<file path="src/rtl/dino_game_engine_multi.sv">
// Chrome-dino frame engine: jump physics, N_OBS obstacle lanes with hitbox collision,
// speed ramp, day/night toggle, run animation and saturating score; one step per game_clk.
module dino_game_engine_multi #(
  parameter int W           = 12,
  parameter int N_OBS       = 2,
  parameter int GROUND_Y    = 300,
  parameter int DINO_X      = 60,
  parameter int JUMP_V      = 10,
  parameter int GRAVITY     = 1,
  parameter int OBS_INIT_X  = 400,
  parameter int OBS_SPACING = 200,
  parameter int SPEED_INIT  = 3,
  parameter int SPEED_STEP  = 2,
  parameter int SPEED_MAX   = 20,
  parameter int RAMP_FRAMES = 600,
  parameter int HIT_HALF_W  = 10,
  parameter int HIT_H       = 40,
  parameter int ANIM_DIV    = 4
) (
  input  logic               game_clk,
  input  logic               reset,
  input  logic               jump,
  input  logic               start,
  output logic               night,
  output logic [W-1:0]       dino_y,
  output logic [N_OBS*W-1:0] obstacle_x,
  output logic               game_over,
  output logic [1:0]         dino_state,
  output logic [15:0]        score
);
  localparam int unsigned FRAME_W = $clog2(RAMP_FRAMES);
  localparam int unsigned ANIM_W  = (ANIM_DIV > 1) ? $clog2(ANIM_DIV) : 1;

  typedef enum logic [1:0] {S_IDLE = 2'd0, S_RUN = 2'd1, S_OVER = 2'd2} state_t;
  state_t state_q, state_d;

  logic [W-1:0]        y_q, y_d;
  logic signed [W-1:0] vel_q, vel_d;
  logic signed [W-1:0] obs_q [N_OBS];
  logic signed [W-1:0] obs_d [N_OBS];
  logic [W-1:0]        speed_q, speed_d;
  logic                night_q, night_d, go_q, go_d, anim_q, anim_d;
  logic [1:0]          ds_q, ds_d;
  logic [15:0]         score_q, score_d;
  logic [FRAME_W-1:0]  frame_q, frame_d;
  logic [ANIM_W-1:0]   anim_cnt_q, anim_cnt_d;

  logic                hit_c;
  logic signed [W:0]   diff_c [N_OBS];
  logic signed [W:0]   y_fall_c;
  logic [W:0]          speed_sum_c;

  assign y_fall_c    = $signed({1'b0, y_q}) - $signed({vel_q[W-1], vel_q});
  assign speed_sum_c = {1'b0, speed_q} + (W+1)'(SPEED_STEP);

  // Any lane inside the dino's column while the dino is low enough to touch it
  always_comb begin
    hit_c = 1'b0;
    for (int i = 0; i < N_OBS; i++) begin
      diff_c[i] = $signed({obs_q[i][W-1], obs_q[i]}) - $signed((W+1)'(DINO_X));
      if ((diff_c[i] <= $signed((W+1)'(HIT_HALF_W))) &&
          (diff_c[i] >= -$signed((W+1)'(HIT_HALF_W))))
        hit_c = 1'b1;
    end
    hit_c = hit_c && ({1'b0, y_q} > (W+1)'(GROUND_Y - HIT_H));
  end

  always_ff @(posedge game_clk or posedge reset) begin
    if (reset) state_q <= S_IDLE;
    else       state_q <= state_d;
  end

  always_comb begin
    state_d = state_q;
    case (state_q)
      S_IDLE, S_OVER: if (start) state_d = S_RUN;
      S_RUN:          if (hit_c) state_d = S_OVER;
      default:        state_d = S_IDLE;
    endcase
  end

  always_comb begin
    y_d        = y_q;
    vel_d      = vel_q;
    obs_d      = obs_q;
    speed_d    = speed_q;
    night_d    = night_q;
    go_d       = go_q;
    anim_d     = anim_q;
    ds_d       = ds_q;
    score_d    = score_q;
    frame_d    = frame_q;
    anim_cnt_d = anim_cnt_q;
    if (state_q != S_RUN) begin
      // (Re)start: fresh game, no motion on the start frame
      if (start) begin
        y_d        = W'(GROUND_Y);
        vel_d      = '0;
        for (int i = 0; i < N_OBS; i++) obs_d[i] = W'(OBS_INIT_X + i*OBS_SPACING);
        speed_d    = W'(SPEED_INIT);
        night_d    = 1'b0;
        go_d       = 1'b0;
        anim_d     = 1'b0;
        ds_d       = 2'd0;
        score_d    = '0;
        frame_d    = '0;
        anim_cnt_d = '0;
      end
    end else if (hit_c) begin
      go_d = 1'b1;
      ds_d = 2'd3;
    end else begin
      if (jump && vel_q == '0 && y_q == W'(GROUND_Y)) begin
        vel_d = $signed(W'(JUMP_V));
        ds_d  = 2'd2;
      end else if (y_fall_c >= $signed((W+1)'(GROUND_Y))) begin
        y_d   = W'(GROUND_Y);
        vel_d = '0;
        ds_d  = {1'b0, anim_q};
      end else begin
        y_d   = y_fall_c[W-1:0];
        vel_d = vel_q - $signed(W'(GRAVITY));
        ds_d  = 2'd2;
      end
      for (int i = 0; i < N_OBS; i++) begin
        if (obs_q[i][W-1] || obs_q[i] == '0) obs_d[i] = W'(OBS_INIT_X);
        else                                 obs_d[i] = obs_q[i] - $signed(speed_q);
      end
      if (anim_cnt_q == ANIM_W'(ANIM_DIV - 1)) begin
        anim_cnt_d = '0;
        anim_d     = ~anim_q;
      end else begin
        anim_cnt_d = anim_cnt_q + ANIM_W'(1);
      end
      score_d = (score_q == 16'hFFFF) ? score_q : score_q + 16'd1;
      // Ramp wrap: faster obstacles from the next frame, flip day/night
      if (frame_q == FRAME_W'(RAMP_FRAMES - 1)) begin
        frame_d = '0;
        speed_d = (speed_sum_c > (W+1)'(SPEED_MAX)) ? W'(SPEED_MAX) : speed_sum_c[W-1:0];
        night_d = ~night_q;
      end else begin
        frame_d = frame_q + FRAME_W'(1);
      end
    end
  end

  always_ff @(posedge game_clk or posedge reset) begin
    if (reset) begin
      y_q        <= W'(GROUND_Y);
      vel_q      <= '0;
      for (int i = 0; i < N_OBS; i++) obs_q[i] <= W'(OBS_INIT_X + i*OBS_SPACING);
      speed_q    <= W'(SPEED_INIT);
      night_q    <= 1'b0;
      go_q       <= 1'b0;
      anim_q     <= 1'b0;
      ds_q       <= 2'd0;
      score_q    <= '0;
      frame_q    <= '0;
      anim_cnt_q <= '0;
    end else begin
      y_q        <= y_d;
      vel_q      <= vel_d;
      obs_q      <= obs_d;
      speed_q    <= speed_d;
      night_q    <= night_d;
      go_q       <= go_d;
      anim_q     <= anim_d;
      ds_q       <= ds_d;
      score_q    <= score_d;
      frame_q    <= frame_d;
      anim_cnt_q <= anim_cnt_d;
    end
  end

  assign dino_y     = y_q;
  assign night      = night_q;
  assign game_over  = go_q;
  assign dino_state = ds_q;
  assign score      = score_q;

  for (genvar g = 0; g < N_OBS; g++) begin : g_lane
    assign obstacle_x[g*W +: W] = obs_q[g];
  end

endmodule

</file>
<file path="config.mk">
export PLATFORM = asap7
export DESIGN_NAME = dino_game_engine_multi
export DESIGN_NICKNAME = d
export VERILOG_FILES = /design/src/rtl/dino_game_engine_multi.sv
export SDC_FILE = /design/constraint.sdc
export NUM_CORES = 1
export LEC_CHECK = 0
export ABC_AREA = 1
export BUFFER_PORTS_ARGS = -buffer_cell BUFx2_ASAP7_75t_R
export CORE_ASPECT_RATIO = 2
export CORE_UTILIZATION = 50
export CORNER = BC
export DETAILED_ROUTE_END_ITERATION = 12
export GPL_TIMING_DRIVEN = 1
export PLACE_DENSITY = 0.79
export SYNTH_ARGS = -nofsm -noshare
export SYNTH_HDL_FRONTEND = slang
export SYNTH_SLANG_ARGS = --single-unit
</file>
<file path="constraint.sdc">
# times in ps, capacitances in fF
create_clock -name game_clk -period 545 [get_ports game_clk]
set_input_delay 136.25 -clock game_clk [delete_from_list [all_inputs] [get_ports game_clk]]
set_output_delay 136.25 -clock game_clk [all_outputs]
set_load 2 [all_outputs]
</file>
==> results of run 1 <==
routing by layer:
metal	wire length [µm]	GRT usage	up-vias
M5	32	0.0181	0
M1	-	-	2736
M6	0	0	0
M3	1030	0.193	390
M7	0	0	-
M2	691	0.206	3856
M4	161	0.0171	37
cell usage after synthesis, drive strengths merged:
master / number / area [µm²]
BUF: 32 / 2.61
OA22: 1 / 0.146
NAND2: 126 / 11.1
AO211: 1 / 0.233
OA21: 22 / 2.25
OR3: 5 / 0.437
OR2: 9 / 0.787
NOR2: 81 / 7.09
AO21: 39 / 3.41
INV: 136 / 6.07
AOI22: 4 / 0.583
AND4: 1 / 0.102
OAI22: 4 / 0.583
AND3: 37 / 3.24
TIEHI: 1 / 0.0437
NOR3: 6 / 0.962
OA211: 2 / 0.233
AND5: 1 / 0.117
AOI21: 41 / 4.78
XOR2: 36 / 5.77
AOI211: 1 / 0.175
AO32: 2 / 0.233
OR5: 6 / 0.700
OR4: 11 / 1.12
FA: 7 / 1.43
DFFASRHQN: 88 / 33.4
NAND3: 12 / 1.92
AO22: 5 / 0.656
OAI21: 59 / 6.88
AND2: 23 / 2.01
MAJ: 1 / 0.131
XNOR2: 11 / 1.76
per-stage QoR:
| step | hold slack (ps) | std cells |
|---|---|---|
| global placement | 38.2 | 1079 |
| finish | 38.4 | 1095 |
| detailed placement | 38.4 | 1079 |
| CTS | 38.6 | 1095 |
| floorplan | 36.9 | 898 |
| global route | 39.8 | 1095 |
cell type report:
cell class                 count  share of cell area
inverter                     136              0.0536
tie                           88              0.0339
sequential                    88               0.294
tap                          148              0.0380
multi-input combinational    554               0.519
timing repair buffer          65              0.0431
clock inverter                 6             0.00900
clock buffer                  10             0.00964
final timing paths:
check	to	cells after the start	slack (ps)	from
worst min register to register	frame_q[9]	1	38	frame_q[9]
worst max register to register	dino_y[0]	12	187	obstacle_x[14]
worst max-delay path	dino_y[0]	12	187	obstacle_x[14]
worst min-delay path	frame_q[9]	1	38	frame_q[9]
min in group asynchronous	anim_cnt_q[0]	2	128	reset
max in group asynchronous	obstacle_x[8]	2	335	reset
sequential cells by signal (all words and copies together), names as in the netlist:
name	flops
obstacle_x	24
score	16
dino_y	12
vel_q	12
frame_q	10
speed_q	5
anim_cnt_q	2
dino_state	2
state_q	2
anim_q	1
game_over	1
night	1
worst register-to-register path, stage by stage (launching register included):
cell and delay, ps:
DFFASRHQNx1 66, OAI21x1 29, AOI21x1 13, XOR2x2 28, NAND2x1 11, NAND2x1 13
OAI21x1 14, AOI21x1 17, BUFx3 43, NOR2x1 66, NAND3x1 26, NAND2x1 10
NOR2x1 9
report_power, final:
| group | leakage, nW | switching [mW] | internal (mW) |
|---|---|---|---|
| sequential | 9.57 | 0.115 | 0.313 |
| combinational | 48.0 | 0.879 | 0.607 |
| clock | 1.32 | 0.0961 | 0.0568 |
cells by family after synthesis:
family | synth area share
AO/OA/AOI/OAI | 0.200
XOR/XNOR | 0.0747
adder cells (fa/ha/maj) | 0.0155
buffers and inverters | 0.0860
flip-flops | 0.331
other | 0.000433
AND/OR/NAND/NOR | 0.293
==> metrics.txt, run 1 <==
clk_skew 4.01 ps; clk buf depth 2; fin crit period 358 ps; Worst-Skew Late Latency 50 ps; Buf/Inv on CP 1; CTS tree built; multi-input logic area 58.8 µm²; Storage cell area 33.4 µm²; # fillers 1,053; Fmax achieved 2790 MHz; # setup viols final 0; Max Cap Viol 0; Reg clk slew, reported paths 23 ps; post-synthesis sequential area ratio 0.331; yosys warns 1; Pwr Density 18,200 mW/mm²; commonest non-fill, non-tap cell in the layout INVx1; Yosys cell types 36; Synth Register Bits 88; # clock sinks 88; gr usage total 0.0896; num ports 60; critical path startpoint category flip-flop; Cell Rows 74; Die W 12.0 µm; total grt overflow 0; fin util 0.568; drt pass-1 iters 3; total setup buffers inserted after CTS 0; Critical Path Sink Type flip-flop; Worst EP arrival 395 ps; kind of cell adding the most delay to the critical path simple AND/OR/NAND/NOR gates; crit-path max cell delay 66 ps; most frequent cells in the layout INVx1, NAND2x1, DFFASRHQNx1, TIEHIx1, NOR2x1; final hold viol count 0; chip height 22.1 µm; Die Area 266 µm²; Via density 6.41; Lkg Pwr 58.9 nW; largest net degree at the start of global routing 58; first-pass GRT wire length 3170 µm; Post-CTS Hold Fix Bufs 0; Layout area overhead 12.4%; Final Instance Area 113 µm²; Total Power 2.07 mW; Post-Syn Area 101 µm²; Post-Route WL 1920 µm; worst-margin pin slew 206 ps; Avg Cell Area, Syn 0.124 µm²; CP required 581 ps; slowest stage cell, crit path DFFASRHQNx1; Rel. slew slack 0.355; initial core utilization 0.506; Inserted Diodes 0; CP Class flip-flop to flip-flop; share of post-route cells with drive strength above 1 0.208; post-placement cell area 111 µm²; status completed; setup_tns 0 ps; DRC errors left 0; post-layout worst setup margin 187 ps; VDD IR max 0.00616 V; via count 7,019; period utilization 0.657; Post-Place Worst Slack 175 ps; core area 200 µm²; CP most frequent cell NAND2x1; vias in the first global route 6,498; WL/cell 1.75 µm; CP cell instances OAI21x1 > AOI21x1 > XOR2x2 > NAND2x1 > NAND2x1 > OAI21x1 > AOI21x1 > BUFx3 > NOR2x1 > NAND3x1 > NAND2x1 > NOR2x1; final slew viol count 0; Hold Path Class flip-flop to flip-flop; worst-path maximum fanout 40; Nets 953; post-cts sizing count 0; root buf cell BUFx4; CTS buffer count 9; Post-Synthesis Cells 811; RSZ-0062 raised after global routing no; I/O Buffers 59; Routed Antenna Nets 0; drt initial violations 137; hpwl dp 1510 µm; H-Tree Depth 3; gpl congestion 0.566
Power figures use the tool's default switching activity.
==> run 2, diff against run 1 <==
--- a/config.mk
+++ b/config.mk
@@ -12,7 +12,7 @@
 export CORNER = BC
 export DETAILED_ROUTE_END_ITERATION = 12
 export GPL_TIMING_DRIVEN = 1
-export PLACE_DENSITY = 0.79
+export PLACE_DENSITY = 0.82
 export SYNTH_ARGS = -nofsm -noshare
 export SYNTH_HDL_FRONTEND = slang
 export SYNTH_SLANG_ARGS = --single-unit
==> constraint.sdc (replaced) <==
# times in ps, capacitances in fF
create_clock -name game_clk -period 310 [get_ports game_clk]
set_input_delay 77.5 -clock game_clk [delete_from_list [all_inputs] [get_ports game_clk]]
set_output_delay 77.5 -clock game_clk [all_outputs]
set_load 2 [all_outputs]
==> metrics.txt, run 2 (synthesis gave the netlist of run 1 again) <==
status completed; num ports 60; drt initial violations 122; combinational share of power 0.749; clk buf depth 2; Rel. slew slack 0.624; Worst-Skew Late Latency 51 ps; DRC errors left 0; total grt overflow 0; multi-input logic area 58.9 µm²; core area 200 µm²; M3 routed WL 1030 µm; largest net degree at the start of global routing 41; Buf/Inv on CP 2; critical path startpoint category flip-flop; fin util 0.583; clock power share 0.065; fin crit period 297 ps; WL/cell 1.73 µm; Cell Rows 74; Total Power 3.77 mW; crit-path max cell delay 61 ps; vias in the first global route 6,806; Nets 988; Hold Path Class input port to async pin; setup_tns 0 ps; Fmax achieved 3370 MHz; Worst EP arrival 335 ps; via count 7,205; Hold Slack 38.7 ps; M4 Wirelength 187 µm; final slew viol count 0; chip height 22.1 µm; # fillers 1,048; internal power 1.82 mW; worst-margin pin slew 120 ps; RSZ-0062 raised after global routing no; Flop pwr share 0.186; commonest non-fill, non-tap cell in the layout INVx1; Die W 12.0 µm; initial core utilization 0.506; drt pass-1 iters 4; CP most frequent cell NAND2x1; CP cell instances OAI21x1 > AOI21x1 > XOR2x2 > NAND2x1 > NAND2x1 > OAI21x1 > AOI21x1 > BUFx6f > NOR2x1 > BUFx3 > NAND3x1 > NAND2x1 > NOR2x1; slowest stage cell, crit path DFFASRHQNx1; worst-path maximum fanout 40; Final Instance Area 116 µm²; Critical Path Sink Type flip-flop; Post-Route WL 1950 µm; Layout area overhead 15.4%; Storage cell area 33.4 µm²; CP Class flip-flop to flip-flop; Post-CTS Hold Fix Bufs 0; clk_skew 4.85 ps; Lkg Pwr 61.9 nW; Post-Place Worst Slack 11.3 ps; WL M2 694 µm; CTS tree built; worst reg2reg startpoint obstacle_x[17]; Routed Antenna Nets 0; share of post-route cells with drive strength above 1 0.236; gr usage total 0.0919; Die Area 266 µm²; # setup viols final 0; CTS buffer count 9; Inserted Diodes 0; CP required 348 ps; crit path from obstacle_x[17]; Psw 1.95 mW; gpl congestion 0.615; first-pass GRT wire length 3250 µm; most frequent cells in the layout INVx1, NAND2x1, DFFASRHQNx1, TIEHIx1, NOR2x1; kind of cell adding the most delay to the critical path simple AND/OR/NAND/NOR gates; switching share of total power 0.517; Placed Instances 1,104; VDD IR max 0.0115 V; # clock sinks 88; hpwl dp 1550 µm; Pwr Density 32,400 mW/mm²; root buf cell BUFx4; Max Cap Viol 0; period utilization 0.958; Layout Cells excl Fill 1,129; H-Tree Depth 3; Reg clk slew, reported paths 23 ps; number of flip-flops in the largest register 24; Via density 6.38; post-placement cell area 114 µm²; I/O Buffers 59; final hold viol count 0; post-layout worst setup margin 12.9 ps
run 2: worst paths after layout:
| path | to | slack, ps | depth (start not counted) |
|---|---|---|---|
| min reg2reg | frame_q[9] | 40 | 1 |
| max in group asynchronous | speed_q[1] | 200 | 3 |
| max reg2reg | dino_y[0] | 13 | 13 |
| min | score[2] | 39 | 2 |
| max | dino_y[0] | 13 | 13 |
| min in group game_clk | state_q[0] | 40 | 2 |
run 2: timing repair:
item | in CTS | in global routing
endpoints found under the setup margin | 0 | 19
setup buffers | 0 | 10
hold endpoints to repair | 0 | 0
resized for setup | 0 | 2
run 2: layout make-up:
class / instances / share of cell area
Tie cell: 88 / 0.0331
Tap cell: 148 / 0.0371
Inverter: 136 / 0.0522
Multi-Input combinational cell: 554 / 0.506
Clock buffer: 9 / 0.00789
Clock inverter: 6 / 0.00626
Timing Repair Buffer: 100 / 0.0710
Sequential cell: 88 / 0.287
run 2: metal layers:
metal	share of wire	global-route usage
M4	0.096	0.0189
M7	0	0
M5	0.020	0.0227
M6	0	0
M2	0.36	0.207
M3	0.53	0.197
run 2: power by group through the flow:
stage               clock network, mW  registers (mW)  logic [mW]
detailed placement                  0           0.717        2.74
floorplan                           0           0.684        2.44
CTS                             0.247           0.706        2.75
global placement                    0           0.715        2.71
finish                          0.244           0.702        2.82
global route                    0.256           0.713        2.95
==> run 3, diff against run 2 <==
--- a/config.mk
+++ b/config.mk
@@ -10,6 +10,7 @@
 export CORE_ASPECT_RATIO = 2
 export CORE_UTILIZATION = 50
 export CORNER = BC
+export CTS_BUF_LIST = BUFx16f_ASAP7_75t_R
 export DETAILED_ROUTE_END_ITERATION = 12
 export GPL_TIMING_DRIVEN = 1
 export PLACE_DENSITY = 0.82
==> metrics.txt, run 3 (synthesis gave the netlist of run 1 again) <==
final slew viol count 0; crit-path max cell delay 60 ps; # fillers 1,029; hold depth 1; CP required 334 ps; initial core utilization 0.506; CTS buffer count 9; Critical Path Sink Type flip-flop; Cell Rows 74; VDD IR max 0.0115 V; commonest non-fill, non-tap cell in the layout INVx1; period utilization 0.969; CP most frequent cell NAND2x1; Hold Path Class flip-flop to flip-flop; slowest stage cell, crit path DFFASRHQNx1; clk_skew 4.53 ps; Via density 6.41; vias in the first global route 6,867; R2R setup slack 10 ps; number of flip-flops in the largest register 24; Hold Path Sink frame_q[9]; gpl congestion 0.615; first-pass GRT wire length 3290 µm; core area 200 µm²; Inserted Diodes 0; CP cell instances OAI21x1 > AOI21x1 > XOR2x2 > NAND2x1 > NAND2x1 > OAI21x1 > AOI21x1 > BUFx6f > NOR2x1 > BUFx3 > NAND3x1 > NAND2x1 > NOR2x1; # clock sinks 88; DRC errors left 0; drt pass-1 iters 4; Worst-Skew Late Latency 40 ps; worst-margin pin slew 123 ps; worst-path maximum fanout 40; Max Cap Viol 0; largest net degree at the start of global routing 41; setup_tns 0 ps; total grt overflow 0; hold path start frame_q[9]; Worst EP arrival 325 ps; Reg clk slew, reported paths 12 ps; clk buf depth 2; hpwl dp 1550 µm; root buf cell BUFx16f; Routed Antenna Nets 0; chip height 22.1 µm; final hold viol count 0; CTS tree built; status completed; num ports 60; fin crit period 300 ps; worst reg2reg startpoint obstacle_x[17]; R2R Path End dino_y[0]; most frequent cells in the layout INVx1, NAND2x1, DFFASRHQNx1, TIEHIx1, NOR2x1; gr usage total 0.0931; WL/cell 1.77 µm; critical path startpoint category flip-flop; Lkg Pwr 63.8 nW; Layout area overhead 16.9%; Post-Route WL 1990 µm; via count 7,204; Die Area 266 µm²; Post-CTS Hold Fix Bufs 0; Reg2Reg Depth 13; Nets 983; Die W 12.0 µm; Fmax achieved 3330 MHz; H-Tree Depth 3; I/O Buffers 59; Pwr Density 33,900 mW/mm²; share of post-route cells with drive strength above 1 0.233; Rel. slew slack 0.617; # setup viols final 0; drt initial violations 115; Total Power 4.00 mW; CP Class flip-flop to flip-flop
-- run 3: report_power, final --
group          switching, mW  internal (mW)  leakage (nW)
Combinational           1.64           1.18          50.9
Clock                  0.191          0.275          3.32
Sequential             0.156          0.554          9.57
Total                   1.99           2.01          63.8
-- run 3: repair_timing --
| item | CTS | global route |
|---|---|---|
| setup endpoints to repair | 0 | 24 |
| setup buffers | 0 | 5 |
| gates resized for setup | 0 | 2 |
-- run 3: area by class of cell --
| type | count | area [µm²] | share of cell area |
|---|---|---|---|
| inverter | 136 | 6.08 | 0.0515 |
| clock inverter | 6 | 0.729 | 0.00618 |
| tie | 88 | 3.85 | 0.0326 |
| sequential | 88 | 33.4 | 0.283 |
| clock buffer | 9 | 2.89 | 0.0245 |
| multi-input combinational | 554 | 58.9 | 0.499 |
| timing repair buffer | 95 | 7.89 | 0.0668 |
| tap | 148 | 4.32 | 0.0366 |
-- run 3: worst max-delay path by stage --
stage                         from          to  slack, ps  cells after the start
CTS                  obstacle_x[2]  frame_q[6]          6                     13
floorplan                dino_y[0]   vel_q[10]         14                     12
global placement    obstacle_x[17]  frame_q[6]         16                     12
detailed placement   obstacle_x[2]  frame_q[6]         11                     13
finish              obstacle_x[17]   dino_y[0]         10                     13
global route        obstacle_x[17]   dino_y[0]         -2                     13
-- run 3: metal layers --
layer | global-route usage | vias up | wire length, µm
M5 | 0.0216 | 0 | 39
M7 | 0 | - | 0
M6 | 0 | 0 | 0
M3 | 0.199 | 385 | 1040
M1 | - | 2795 | -
M2 | 0.210 | 3991 | 712
M4 | 0.0208 | 33 | 192
-- run 3: critical path: cells and delay by family (launching register included) --
kind	cells	cell delay (ps)
and+or+nand+nor	6	69
DFF	1	60
AOI/OAI and AO/OA	4	62
xor gates and xnor gates	1	27
buffers and inverters	2	55
-- run 3: through the flow --
step                instances  area (µm²)  hold WS (ps)  worst slack (ps)  utilization
detailed placement       1104         114          39.0              11.3        0.570
CTS                      1119         117          39.8              5.82        0.588
global route             1124         118          41.2             -1.78        0.591
finish                   1124         118          40.1              9.75        0.591
global placement         1104         114          38.2              16.2        0.570
floorplan                 898         105          36.9              14.4            -
